--- config.mk ---
export PLATFORM = ihp-sg13g2
export DESIGN_NAME = hazard_ctrl
export DESIGN_NICKNAME = d
export VERILOG_FILES = /design/src/rtl/pipe_pkg.sv /design/src/rtl/hazard_ctrl_scoreboard.sv /design/src/rtl/hazard_ctrl.sv
export SDC_FILE = /design/constraint.sdc
export NUM_CORES = 1
export LEC_CHECK = 0
export BUFFER_PORTS_ARGS = -buffer_cell sg13g2_buf_2
export CAP_MARGIN = 30
export CORE_ASPECT_RATIO = 1.1
export CORE_MARGIN = 20
export CORE_UTILIZATION = 48
export DETAILED_ROUTE_END_ITERATION = 12
export MAX_ROUTING_LAYER = Metal4
export PLACE_DENSITY_LB_ADDON = 0.3
export SETUP_SLACK_MARGIN = 0.1
export SYNTH_ARGS = -nofsm -noshare
export SYNTH_HDL_FRONTEND = slang
export SYNTH_SLANG_ARGS = --single-unit
--- constraint.sdc ---
create_clock -name clk -period 2 [get_ports clk]
set_input_delay 0.4 -clock clk [delete_from_list [all_inputs] [get_ports clk]]
set_output_delay 0.4 -clock clk [all_outputs]
set_load 0.005 [all_outputs]
--- src/rtl/pipe_pkg.sv ---
// Shared pipeline definitions for the RV32I core: bubble encoding, sequencing
// states, writeback/operand select encodings and pipeline control bundles.
package pipe_pkg;

  localparam int XLEN     = 32;
  localparam int NUM_REGS = 32;
  localparam int REG_AW   = 5;

  // addi x0, x0, 0
  localparam logic [XLEN-1:0] BUBBLE = 32'h0000_0013;

  typedef enum logic [1:0] {
    ST_RUN    = 2'd0,
    ST_STALL  = 2'd1,
    ST_FREEZE = 2'd2,
    ST_FLUSH  = 2'd3
  } ctrl_state_e;

  localparam logic [2:0] WB_X   = 3'd0;
  localparam logic [2:0] WB_ALU = 3'd1;
  localparam logic [2:0] WB_MEM = 3'd2;
  localparam logic [2:0] WB_PC  = 3'd3;
  localparam logic [2:0] WB_CSR = 3'd4;

  localparam logic [1:0] RS1_X   = 2'd0;
  localparam logic [1:0] RS1_RS1 = 2'd1;
  localparam logic [1:0] RS1_PC  = 2'd2;
  localparam logic [1:0] RS1_IMZ = 2'd3;

  localparam logic [2:0] RS2_X   = 3'd0;
  localparam logic [2:0] RS2_RS2 = 3'd1;
  localparam logic [2:0] RS2_IMI = 3'd2;
  localparam logic [2:0] RS2_IMS = 3'd3;
  localparam logic [2:0] RS2_IMJ = 3'd4;
  localparam logic [2:0] RS2_IMU = 3'd5;

  // Two bits per register: at most EXE, MEM and WB can hold a pending write.
  localparam logic [1:0] SB_MAX = 2'd3;

  typedef struct packed {
    logic pc_en;
    logic if_id_en;
    logic id_exe_en;
    logic exe_mem_en;
    logic mem_wb_en;
    logic if_id_flush;
    logic id_exe_bubble;
  } pipe_ctrl_t;

  localparam pipe_ctrl_t CTRL_RUN    = '{1'b1, 1'b1, 1'b1, 1'b1, 1'b1, 1'b0, 1'b0};
  localparam pipe_ctrl_t CTRL_STALL  = '{1'b0, 1'b0, 1'b1, 1'b1, 1'b1, 1'b0, 1'b1};
  localparam pipe_ctrl_t CTRL_FREEZE = '{1'b0, 1'b0, 1'b0, 1'b0, 1'b0, 1'b0, 1'b0};
  localparam pipe_ctrl_t CTRL_FLUSH  = '{1'b1, 1'b1, 1'b1, 1'b1, 1'b1, 1'b1, 1'b1};
  localparam pipe_ctrl_t CTRL_RESET  = '{1'b0, 1'b0, 1'b0, 1'b0, 1'b0, 1'b1, 1'b1};

  // Decoder helpers producing the *_used hazard inputs.
  function automatic logic rs1_used(input logic [1:0] sel);
    return sel == RS1_RS1;
  endfunction

  function automatic logic rs2_used(input logic [2:0] sel);
    return sel == RS2_RS2;
  endfunction

  function automatic logic writes_rf(input logic [2:0] wb_sel);
    return wb_sel != WB_X;
  endfunction

endpackage

--- src/rtl/hazard_ctrl_scoreboard.sv ---
// Per-register in-flight write counters with issue/retire update and busy
// lookup for the two ID source operands.
module scoreboard
  import pipe_pkg::*;
#(
  parameter bit RF_BYPASS = 1'b0
) (
  input  logic              clk,
  input  logic              rst_n,
  input  logic              i_issue,
  input  logic [REG_AW-1:0] i_issue_rd,
  input  logic              i_retire,
  input  logic [REG_AW-1:0] i_retire_rd,
  input  logic [REG_AW-1:0] i_rs1_addr,
  input  logic [REG_AW-1:0] i_rs2_addr,
  output logic              o_rs1_busy,
  output logic              o_rs2_busy
);

  logic [NUM_REGS-1:0][1:0] r_cnt;
  logic [NUM_REGS-1:0][1:0] w_cnt_next;
  logic [1:0]               w_rs1_cnt;
  logic [1:0]               w_rs2_cnt;
  logic                     w_rs1_wb_hit;
  logic                     w_rs2_wb_hit;

  for (genvar gi = 0; gi < NUM_REGS; gi++) begin : g_entry
    if (gi == 0) begin : g_zero
      assign w_cnt_next[gi] = 2'd0;
    end else begin : g_cnt
      logic w_inc;
      logic w_dec;

      assign w_inc = i_issue & (i_issue_rd == REG_AW'(gi));
      assign w_dec = i_retire & (i_retire_rd == REG_AW'(gi));

      // Simultaneous issue and retire cancel; a stray retire at zero holds.
      assign w_cnt_next[gi] =
          (w_inc && !w_dec && r_cnt[gi] != SB_MAX) ? r_cnt[gi] + 2'd1 :
          (w_dec && !w_inc && r_cnt[gi] != 2'd0)   ? r_cnt[gi] - 2'd1 :
                                                      r_cnt[gi];

      a_no_underflow : assert property (@(posedge clk) disable iff (!rst_n)
          !(w_dec && !w_inc && r_cnt[gi] == 2'd0));
    end
  end

  always_ff @(posedge clk or negedge rst_n) begin
    if (!rst_n) begin
      r_cnt <= '0;
    end else begin
      r_cnt <= w_cnt_next;
    end
  end

  assign w_rs1_cnt    = r_cnt[i_rs1_addr];
  assign w_rs2_cnt    = r_cnt[i_rs2_addr];
  assign w_rs1_wb_hit = RF_BYPASS && (w_rs1_cnt == 2'd1) && i_retire && (i_retire_rd == i_rs1_addr);
  assign w_rs2_wb_hit = RF_BYPASS && (w_rs2_cnt == 2'd1) && i_retire && (i_retire_rd == i_rs2_addr);

  assign o_rs1_busy = (i_rs1_addr != '0) && (w_rs1_cnt != 2'd0) && !w_rs1_wb_hit;
  assign o_rs2_busy = (i_rs2_addr != '0) && (w_rs2_cnt != 2'd0) && !w_rs2_wb_hit;

endmodule

--- src/rtl/hazard_ctrl.sv ---
// Pipeline sequencing controller: RAW stall, EXE redirect squash and data
// memory freeze, with a sequencing FSM and saturating stall/flush counters.
module hazard_ctrl
  import pipe_pkg::*;
#(
  parameter int RF_BYPASS = 0,
  parameter int CNT_W     = 32
) (
  input  logic              clk,
  input  logic              reset,
  input  logic              id_valid,
  input  logic [REG_AW-1:0] id_rs1_addr,
  input  logic [REG_AW-1:0] id_rs2_addr,
  input  logic              id_rs1_used,
  input  logic              id_rs2_used,
  input  logic [REG_AW-1:0] id_rd_addr,
  input  logic              id_rf_wen,
  input  logic              exe_redirect,
  input  logic              mem_access,
  input  logic              dmem_ready,
  input  logic              wb_rf_wen,
  input  logic [REG_AW-1:0] wb_rd_addr,
  output logic              pc_en,
  output logic              if_id_en,
  output logic              id_exe_en,
  output logic              exe_mem_en,
  output logic              mem_wb_en,
  output logic              if_id_flush,
  output logic              id_exe_bubble,
  output logic [1:0]        ctrl_state,
  output logic [CNT_W-1:0]  stall_cnt,
  output logic [CNT_W-1:0]  flush_cnt
);

  logic             w_freeze;
  logic             w_raw;
  logic             w_rs1_busy;
  logic             w_rs2_busy;
  logic             w_issue;
  logic             w_retire;
  logic             w_stall_evt;
  logic             w_flush_evt;
  pipe_ctrl_t       w_ctrl;
  ctrl_state_e      r_state;
  ctrl_state_e      w_state_next;
  logic [CNT_W-1:0] r_stall_cnt;
  logic [CNT_W-1:0] r_flush_cnt;

  assign w_freeze = mem_access & ~dmem_ready;
  assign w_raw    = id_valid & ((id_rs1_used & w_rs1_busy) | (id_rs2_used & w_rs2_busy));
  assign w_retire = wb_rf_wen & (wb_rd_addr != '0);
  // Only a real instruction actually entering EXE claims its destination.
  assign w_issue  = w_ctrl.id_exe_en & ~w_ctrl.id_exe_bubble & id_valid & id_rf_wen
                  & (id_rd_addr != '0);

  scoreboard #(
    .RF_BYPASS (RF_BYPASS != 0)
  ) u_sb (
    .clk         (clk),
    .rst_n       (reset),
    .i_issue     (w_issue),
    .i_issue_rd  (id_rd_addr),
    .i_retire    (w_retire),
    .i_retire_rd (wb_rd_addr),
    .i_rs1_addr  (id_rs1_addr),
    .i_rs2_addr  (id_rs2_addr),
    .o_rs1_busy  (w_rs1_busy),
    .o_rs2_busy  (w_rs2_busy)
  );

  always_ff @(posedge clk or negedge reset) begin
    if (!reset) begin
      r_state <= ST_RUN;
    end else begin
      r_state <= w_state_next;
    end
  end

  always_comb begin
    w_state_next = ST_RUN;
    if (w_freeze) begin
      w_state_next = ST_FREEZE;
    end else if (exe_redirect) begin
      w_state_next = ST_FLUSH;
    end else if (w_raw) begin
      w_state_next = ST_STALL;
    end
  end

  // A redirect under freeze waits: EXE is frozen, so it is presented again.
  always_comb begin
    w_ctrl = CTRL_RUN;
    if (!reset) begin
      w_ctrl = CTRL_RESET;
    end else if (w_freeze) begin
      w_ctrl = CTRL_FREEZE;
    end else if (exe_redirect) begin
      w_ctrl = CTRL_FLUSH;
    end else if (w_raw) begin
      w_ctrl = CTRL_STALL;
    end
  end

  assign w_stall_evt = w_freeze | (w_raw & ~exe_redirect);
  assign w_flush_evt = exe_redirect & ~w_freeze;

  always_ff @(posedge clk or negedge reset) begin
    if (!reset) begin
      r_stall_cnt <= '0;
      r_flush_cnt <= '0;
    end else begin
      if (w_stall_evt && (r_stall_cnt != '1)) begin
        r_stall_cnt <= r_stall_cnt + CNT_W'(1);
      end
      if (w_flush_evt && (r_flush_cnt != '1)) begin
        r_flush_cnt <= r_flush_cnt + CNT_W'(1);
      end
    end
  end

  assign pc_en         = w_ctrl.pc_en;
  assign if_id_en      = w_ctrl.if_id_en;
  assign id_exe_en     = w_ctrl.id_exe_en;
  assign exe_mem_en    = w_ctrl.exe_mem_en;
  assign mem_wb_en     = w_ctrl.mem_wb_en;
  assign if_id_flush   = w_ctrl.if_id_flush;
  assign id_exe_bubble = w_ctrl.id_exe_bubble;
  assign ctrl_state    = r_state;
  assign stall_cnt     = r_stall_cnt;
  assign flush_cnt     = r_flush_cnt;

endmodule

### After elaboration in Yosys (flattened, before gate mapping)

Cells that the tools add are included.

* output and inout port bits: 73
* input bits: 30
* bits in registers: 128

* order comparisons: 2
* reductions and logical operators: 258
* $add $sub $neg: 64
* equal/unequal tests: 95
* mux-type cells: 73
* bitwise gates (word level): 79

Operator list (count)
* equality test 5 bit, second input constant: 32
* 2-to-1 mux 2 bit: 66
* logical AND 1 bit: 128
* nonzero test 2 bit: 64
* equality test 5 x 4 -> 1 bit, second input constant: 16
* bitwise AND 1 bit: 73
* adder 32 x 1 -> 32 bit, second input constant: 2
* != test 32 bit, second input constant: 2
* adder 2 x 1 -> 2 bit, second input constant: 31
* zero test 1 bit: 62
* != test 2 bit, second input constant: 31
* subtractor 2 x 1 -> 2 bit, second input constant: 31
* equality test 5 x 3 -> 1 bit, second input constant: 8
* 2-to-1 mux 7 bit: 4
* binary-select mux 2 bit (select 5 bit): 2
* equality test 5 x 2 -> 1 bit, second input constant: 4
* nonzero test 5 bit: 4
* < comparator 5 x 6 -> 1 bit, second input constant: 2
* equality test 5 x 1 -> 1 bit, second input constant: 2
* NOT 1 bit: 4
* bitwise OR 1 bit: 2
* 2-to-1 mux 1 bit: 1

### Longest topological paths before layout

Gate-level depths: netlist of the first run.

* depth after elaboration: 22
* depth in mapped cells: 15
* depth with buffers taken out: 9

### Modules after synthesis

From an unflattened synthesis of the first run, not the netlist that was laid out.

* cells, all modules: 875
* area, all modules: 13776.6 sq um

Modules (own cells, without submodules)
* scoreboard: sequential area each 3037.3 sq um, instances 1, cells an instance 545, area each 7810.9 sq um
* hazard_ctrl: sequential area each 3233.3 sq um, instances 1, cells an instance 330, area each 5965.7 sq um

### Least setup slack after synthesis of the first run

OpenSTA, ideal clock, no wires.

* path kind: in2reg
* start: in id_rs1_addr[0]
* end: reg u_sb.r_cnt[22] in the netlist's numbering
* data arrival time: 1867 ps
* path slack: 16 ps
* buffers on the path: 4
* stages: 12
* cells stage by stage: buf_8 -> inv_2 -> mux4_1 -> a221oi_1 -> nor4_1 -> or3_1 -> buf_4 -> nor3_2 -> buf_8 -> buf_8 -> nand4_1 -> and3_1

* cells in the longest elaborated chain, start to end: 21
* elaborated cells on any way between the ends: 25
* those cells by class: mux (7); bitwise (9); reduce/logical (9)

RTL lines
* from (decl): line hazard_ctrl.sv:12 `input logic [REG_AW-1:0] id_rs1_addr,`
* binary-select mux 2 bit (select 5 bit): line hazard_ctrl_scoreboard.sv:56 `assign w_rs1_cnt = r_cnt[i_rs1_addr];`
* 2-to-1 mux 2 bit (implied by the code): line hazard_ctrl_scoreboard.sv:56
* nonzero test 2 bit: line hazard_ctrl_scoreboard.sv:61 `assign o_rs1_busy = (i_rs1_addr != '0) && (w_rs1_cnt != 2'd0) && !w_rs1_wb_hit;`
* logical AND 1 bit (*): line hazard_ctrl_scoreboard.sv:61
* bitwise AND 1 bit (*): line hazard_ctrl.sv:50 `assign w_raw = id_valid & ((id_rs1_used & w_rs1_busy) | (id_rs2_used & w_rs2_busy));`
* bitwise OR 1 bit (*): line hazard_ctrl.sv:50
* bitwise AND 1 bit (*): line hazard_ctrl.sv:50
* 2-to-1 mux 7 bit (*): line hazard_ctrl.sv:99 `end else if (w_raw) begin`
* (+2 left out)
* 2-to-1 mux 7 bit (*): line hazard_ctrl.sv:93 `if (!reset) begin`
* NOT 1 bit (*): line hazard_ctrl.sv:53 `assign w_issue = w_ctrl.id_exe_en & ~w_ctrl.id_exe_bubble & id_valid & id_rf_wen`
* bitwise AND 1 bit (*) (3 in series): line hazard_ctrl.sv:53
* bitwise AND 1 bit (*): line hazard_ctrl.sv:54 `& (id_rd_addr != '0);`
* bitwise AND 1 bit (*): line hazard_ctrl_scoreboard.sv:34 `assign w_inc = i_issue & (i_issue_rd == REG_AW'(gi));`
* zero test 1 bit: line hazard_ctrl_scoreboard.sv:40 `(w_dec && !w_inc && r_cnt[gi] != 2'd0) ? r_cnt[gi] - 2'd1 :`
* logical AND 1 bit (2 in series): line hazard_ctrl_scoreboard.sv:40
* nonzero test 2 bit (no line)
* to (signal assigned): line hazard_ctrl_scoreboard.sv:52 `r_cnt <= w_cnt_next;`
* to (decl): line hazard_ctrl_scoreboard.sv:20 `logic [NUM_REGS-1:0][1:0] r_cnt;`

Every way passes the cells marked *; elsewhere a longest branch is shown, timed or not. The select of a mux whose other input is x is not followed.
A chain may end at the register's enable or synchronous reset.

### Worst setup path in the final report of the first run

* start: reg u_sb.r_cnt[48] in the netlist's numbering
* end: out pc_en

* cells in the longest elaborated chain, start to end: 11
* elaborated cells on any way between the ends: 16
* those cells by class: mux (8); bitwise (4); reduce/logical (4)

RTL lines
* binary-select mux 2 bit (select 5 bit), on equally long branches: line hazard_ctrl_scoreboard.sv:56, hazard_ctrl_scoreboard.sv:57
* 2-to-1 mux 2 bit, on equally long branches: line hazard_ctrl_scoreboard.sv:56, hazard_ctrl_scoreboard.sv:57
* nonzero test 2 bit, on equally long branches: line hazard_ctrl_scoreboard.sv:61, hazard_ctrl_scoreboard.sv:62
* logical AND 1 bit, on equally long branches: line hazard_ctrl_scoreboard.sv:61, hazard_ctrl_scoreboard.sv:62
* bitwise AND 1 bit: line hazard_ctrl.sv:50
* bitwise OR 1 bit (*): line hazard_ctrl.sv:50
* bitwise AND 1 bit (*): line hazard_ctrl.sv:50
* 2-to-1 mux 7 bit (*): line hazard_ctrl.sv:99
* 2-to-1 mux 7 bit (*): line hazard_ctrl.sv:97 `end else if (exe_redirect) begin`
* 2-to-1 mux 7 bit (*): line hazard_ctrl.sv:95 `end else if (w_freeze) begin`
* 2-to-1 mux 7 bit (*): line hazard_ctrl.sv:93
* to (decl): line hazard_ctrl.sv:23 `output logic pc_en,`

Marks and branches as above.

==> results of run 1 <==
-- Yosys cell counts (all sizes together) --
cell type,n
nand2b,23
inv,44
nand2,66
or4,5
xnor2,40
o21ai,86
dfrbpq,128
nor3,44
a21oi,74
nand3b,4
mux2,21
nand4,28
and2,26
and4,8
nor4,37
mux4,7
a221oi,5
or2,17
nand3,58
xor2,13
a21o,15
nor2b,23
nor2,106
and3,21
a22oi,6
buf,65
or3,6
-- worst max-delay path, cell delays in order (launching register included) --
cell and delay (ns):
dfrbpq_2 0.19, or2_1 0.16, mux4_1 0.21, a221oi_1 0.17, nor4_2 0.07, or3_1 0.18, o21ai_1 0.12, and3_1 0.16
buf_2 0.09
-- cell type report --
type                    instances  share of cell area
clock buffers                  49              0.0790
inverters                      44              0.0136
multi-input cells             739               0.422
flip-flops and latches        128               0.333
repair buffers                274               0.152
-- power breakdown --
group | total (mW) | switching [mW] | internal (mW)
clock network | 3.32 | 0.958 | 2.37
registers | 3.92 | 0.156 | 3.77
logic | 0.763 | 0.391 | 0.372
total | 8.01 | 1.50 | 6.50
-- sequential cells by signal, summed over array words and instances (netlist names) --
register and cells:
stall_cnt 32, u_sb.r_cnt 62, ctrl_state 2, flush_cnt 32
-- metrics by stage --
step / utilization / setup WS [ns] / cell area [sq um] / TNS, ns
floorplan: - / 0.0563 / 14900 / 0
global placement: 0.536 / -0.162 / 16200 / -8.12
detailed placement: 0.536 / -0.312 / 16200 / -12.19
CTS: 0.597 / -0.140 / 18100 / -0.394
global route: 0.628 / -0.218 / 19000 / -0.944
finish: 0.628 / -0.105 / 19000 / -0.292
-- final timing paths --
| path | from | to | slack, ns |
|---|---|---|---|
| worst min register to register | flush_cnt[25] | flush_cnt[25] | 0.28 |
| max in group asynchronous | reset | stall_cnt[10] | 0.55 |
| worst max register to register | u_sb.r_cnt[48] | u_sb.r_cnt[16] | 0.05 |
| min in group asynchronous | reset | u_sb.r_cnt[22] | 0.45 |
| worst max-delay path | u_sb.r_cnt[48] | pc_en | -0.10 |
| worst min-delay path | exe_redirect | ctrl_state[1] | 0.21 |
-- kinds of logic after synthesis --
kind of cell / count (synthesis) / share of synthesized area
multiplexers: 28 / 0.0437
flip-flops: 128 / 0.423
AND/OR/NAND/NOR: 472 / 0.296
XOR/XNOR: 53 / 0.0519
buffers and inverters: 109 / 0.0625
AO/OA/AOI/OAI: 186 / 0.123
-- layout by cell type (no fill, tap or decap), drive strengths merged, types with 6 or more instances in the layout --
cell	count
a21oi	74
xor2	13
nor2	106
or2	17
xnor2	40
nand2b	23
buf	323
nor3	44
or3	6
a22oi	6
and4	8
nand2	66
nor2b	23
inv	44
and3	21
nand3	58
nor4	37
dfrbpq	128
and2	26
mux4	7
o21ai	86
mux2	21
nand4	28
a21o	15
-- repair_timing --
item	CTS	global route
pin swaps	27	90
setup buffers	10	29
hold endpoints to repair	0	0
resized for setup	40	112
setup endpoints to repair	31	94
cloned	0	0
-- routing by layer --
layer,part of all wire,GRT usage
Metal2,0.50,0.226
Metal3,0.43,0.147
Metal4,0.068,0.00666
Metal5,0,-
==> results.yml, run 1 <==
final_layout:
  register_area_sq_um: 6340
  insertedDiodeCount: 0
  nFillCells: 1503
  syn2layout_area_growth_pct: 28.5
  drive_gt1_frac: 0.264
  nets: 1266
  multi_input_area_sq_um: 8040
  fin_cells: 1234
setup_path:
  critPathLaunchType: "register"
  cp.required_ns: 1.60
  worstRegToRegCells: 13
  criticalPathCategory: "register to output port"
  arrival_ns: 1.70
  cp_max_fo: 3
  endpoint_kind: "output port"
synthesis:
  yosysSeqAreaShare: 0.423
  synthDistinctLibCells: 36
  mappedNetlistArea_sq_um: 14800
  yosys-top-cells-area: "dfrbpq_1, o21ai_1, nor2_1"
  synth_nets: 1006
  synth_area_per_cell_sq_um: 15.2
  synthesis.instances: 976
  synth_warnings: 1
  ys_seq_elements: 128
  yosysTopAreaCell: "dfrbpq_1"
  yosysTopAreaCellShare: 0.423
power:
  leakagePower_nw: 849
  powerDensity_nw_per_um2: 421
  power_mw: 8.01
  ir_worst_vdd_mv: 10.1
floorplan:
  die_h_um: 224
  die_w_um: 208
  start_util: 0.489
  fp-row-count: 48
  core_area_sq_um: 30300
  die_area_sq_um: 46500
  io_pins: 103
  tap_cells: 0
placement:
  finalWeightedCongestion: 0.623
  port_buffers: 102
  hpwl_um: 25000
  dp_cells: 1146
clocking:
  clk_pin_slew_worst_paths_ns: 0.02
  worstSkewPairLatency_ns: 0.37
  cts_root_buffer: "buf_8"
  cts_hold_buf: 0
  cts_htree_levels: 5
  cts_tree: "done"
  cts_inserted_buffers: 49
  cts_max_path_buffers: 3
  cts.sinks: 128
sta:
  clock-skew-final_ns: 0.00506
  layout_min_cycle_time_ns: 2.10
  slew_headroom: 0.831
  worst_hold_slack_ns: 0.211
  rsz0062_at_grt: "true"
  worstMarginPinSlew_ns: 0.423
  fin_ws_ns: -0.105
  fmax_mhz: 475
  fin_crit_sh: 1.05
  setup_viol: 3
  slew_violations: 0
  finalHoldViolCount: 0
  drv_fanout: 1
global_route:
  grt_use_total: 0.128
  grt_pass1_vias: 7523
  grt_pass1_wl_um: 50200
  antenna_found_initial: 0
  grt_max_degree: 17
  grt_overflow: 0
run_status:
  status: "complete, but fails checks"
  violations: "fanout limit, setup timing"
detailed_routing:
  post_drt_wl_per_cell_um: 27.6
  drc: 0
  drt-total-wl_um: 34000
  drt_first_pass_iters: 5
  num_vias: 7928
  wl_metal2_um: 17000
  drtIter0Drc: 484
  wl_metal3_um: 14800
  drt-vias-per-instance: 6.42
  route.metal4.wl_um: 2300
  ant_nets: 0
worst_hold_path:
  hold_path_depth: 2
  hold_path.class: "primary input to register"
flow_run:
  maxCapViolations: 0
(Power assumes the default switching activity.)
==> run 2: changes to the inputs <==
Settings changed: CTS_CLUSTER_DIAMETER from default to 30.
Clock period 2 ns to 2.5 ns, I/O delays scaled along.
==> results.yml, run 2 (synthesized netlist as in run 1, its figures left out) <==
run_status:
  status: "complete, but fails checks"
  violations: "fanout limit"
global_route:
  grt_use_total: 0.125
  grt_max_degree: 17
  grt_pass1_wl_um: 49100
  antenna_found_initial: 0
  grt_overflow: 0
  grt_pass1_vias: 7553
setup_path:
  worstRegToRegCells: 12
  endpoint_kind: "output port"
  arrival_ns: 1.85
  cp_max_fo: 7
  criticalPathCategory: "primary input to output port"
  r2r_setup_slack_ns: 0.40
  cp.required_ns: 2.00
  worst_r2r_endpoint: "stall_cnt[13]"
  critPathLaunchType: "primary input"
  rr_startpoint: "u_sb.r_cnt[27]"
floorplan:
  io_pins: 103
  die_h_um: 224
  die_area_sq_um: 46500
  fp-row-count: 48
  tap_cells: 0
  core_area_sq_um: 30300
  die_w_um: 208
  start_util: 0.489
sta:
  layout_min_cycle_time_ns: 2.35
  finalHoldViolCount: 0
  worstMarginPinSlew_ns: 0.380
  finalSetupTns_ns: 0
  setup_viol: 0
  fin_crit_sh: 0.941
  drv_fanout: 1
  rsz0062_at_grt: "true"
  worst_hold_slack_ns: 0.288
  fmax_mhz: 425
  clock-skew-final_ns: 0.0149
  fin_ws_ns: 0.148
  slew_headroom: 0.849
  slew_violations: 0
placement:
  place_ws_ns: 0.0982
  dp_cells: 1087
  port_buffers: 102
  finalWeightedCongestion: 0.629
  hpwl_um: 24300
clocking:
  cts_root_buffer: "buf_8"
  cts_inserted_buffers: 49
  cts_tree: "done"
  cts.sinks: 128
  cts_hold_buf: 0
  cts_htree_levels: 5
  worstSkewPairLatency_ns: 0.38
  cts_max_path_buffers: 3
  clk_pin_slew_worst_paths_ns: 0.02
final_layout:
  multi_input_area_sq_um: 7660
  drive_gt1_frac: 0.173
  insertedDiodeCount: 0
  mostFrequentLayoutCells: "dfrbpq_1, buf_2, nor2_1"
  syn2layout_area_growth_pct: 16.9
  largest_register_ffs: 62
  register_area_sq_um: 6280
  final_util: 0.571
  regMostFlops: "u_sb.r_cnt"
  nets: 1176
  nFillCells: 1671
  final_common_cell: "dfrbpq_1"
  fin_cells: 1144
detailed_routing:
  ant_nets: 0
  drt_first_pass_iters: 5
  drtIter0Drc: 371
  drc: 0
  post_drt_wl_per_cell_um: 27.5
  drt-total-wl_um: 31500
  num_vias: 7514
  drt-vias-per-instance: 6.57
worst_hold_path:
  hold_path_depth: 1
  min_from: "stall_cnt[11]"
  hold_end: "stall_cnt[11]"
  hold_path.class: "register to register"
flow_run:
  maxCapViolations: 0
power:
  powerDensity_nw_per_um2: 365
  leakagePower_nw: 912
  ir_worst_vdd_mv: 6.94
[run 2: cell count changes in the layout (fill, tap and decap cells not counted), sizes merged]
cell,delta
buf,-90
[run 2: cell type report]
cell class                      count  area share
Inverter                           44      0.0144
Timing Repair Buffer              184      0.0943
Multi-Input combinational cell    739       0.442
Sequential cell                   128       0.362
Clock buffer                       49      0.0868
[run 2: metrics by stage]
stage / total power [mW] / instance area, sq um
final: 6.32 / 17300
after global routing: 6.53 / 17300
after CTS: 6.33 / 17200
after detailed placement: 3.67 / 15700
after global placement: 3.66 / 15700
after floorplan: 3.43 / 14800
[run 2: worst max-delay path by stage]
stage	from	slack, ns	to
after detailed placement	id_rs1_addr[0]	0.1	id_exe_bubble
final	id_rs1_addr[0]	0.15	if_id_en
after global routing	u_sb.r_cnt[57]	0.07	id_exe_bubble
after CTS	id_rs1_addr[0]	0.12	id_exe_bubble
after floorplan	id_rs1_addr[0]	0.32	pc_en
after global placement	id_rs1_addr[0]	0.1	id_exe_bubble
[run 2: where the power goes]
part | total (mW) | internal [mW] | switching, mW
clock network | 2.66 | 1.89 | 0.765
registers | 3.13 | 3.00 | 0.134
logic | 0.526 | 0.246 | 0.280
total | 6.32 | 5.14 | 1.18
[run 2: per-layer routing]
layer	vias to the layer above	track usage	routed length, um
Metal4	0	0.000750	1340
Metal1	3860	-	-
Metal2	3449	0.225	16500
Metal5	-	-	0
Metal3	205	0.143	13600
[run 2: worst max-delay path: stages]
cell and delay (ns):
buf_4 0.08, buf_8 0.08, inv_2 0.05, mux4_1 0.22, a221oi_1 0.19, nor4_2 0.09
or3_1 0.21, o21ai_1 0.18, and3_1 0.17, buf_2 0.09
[run 2: repair_timing]
action,CTS,global route
gates resized for setup,2,13
pin swaps,2,13
endpoints found under the setup margin,3,3
setup buffers,2,6
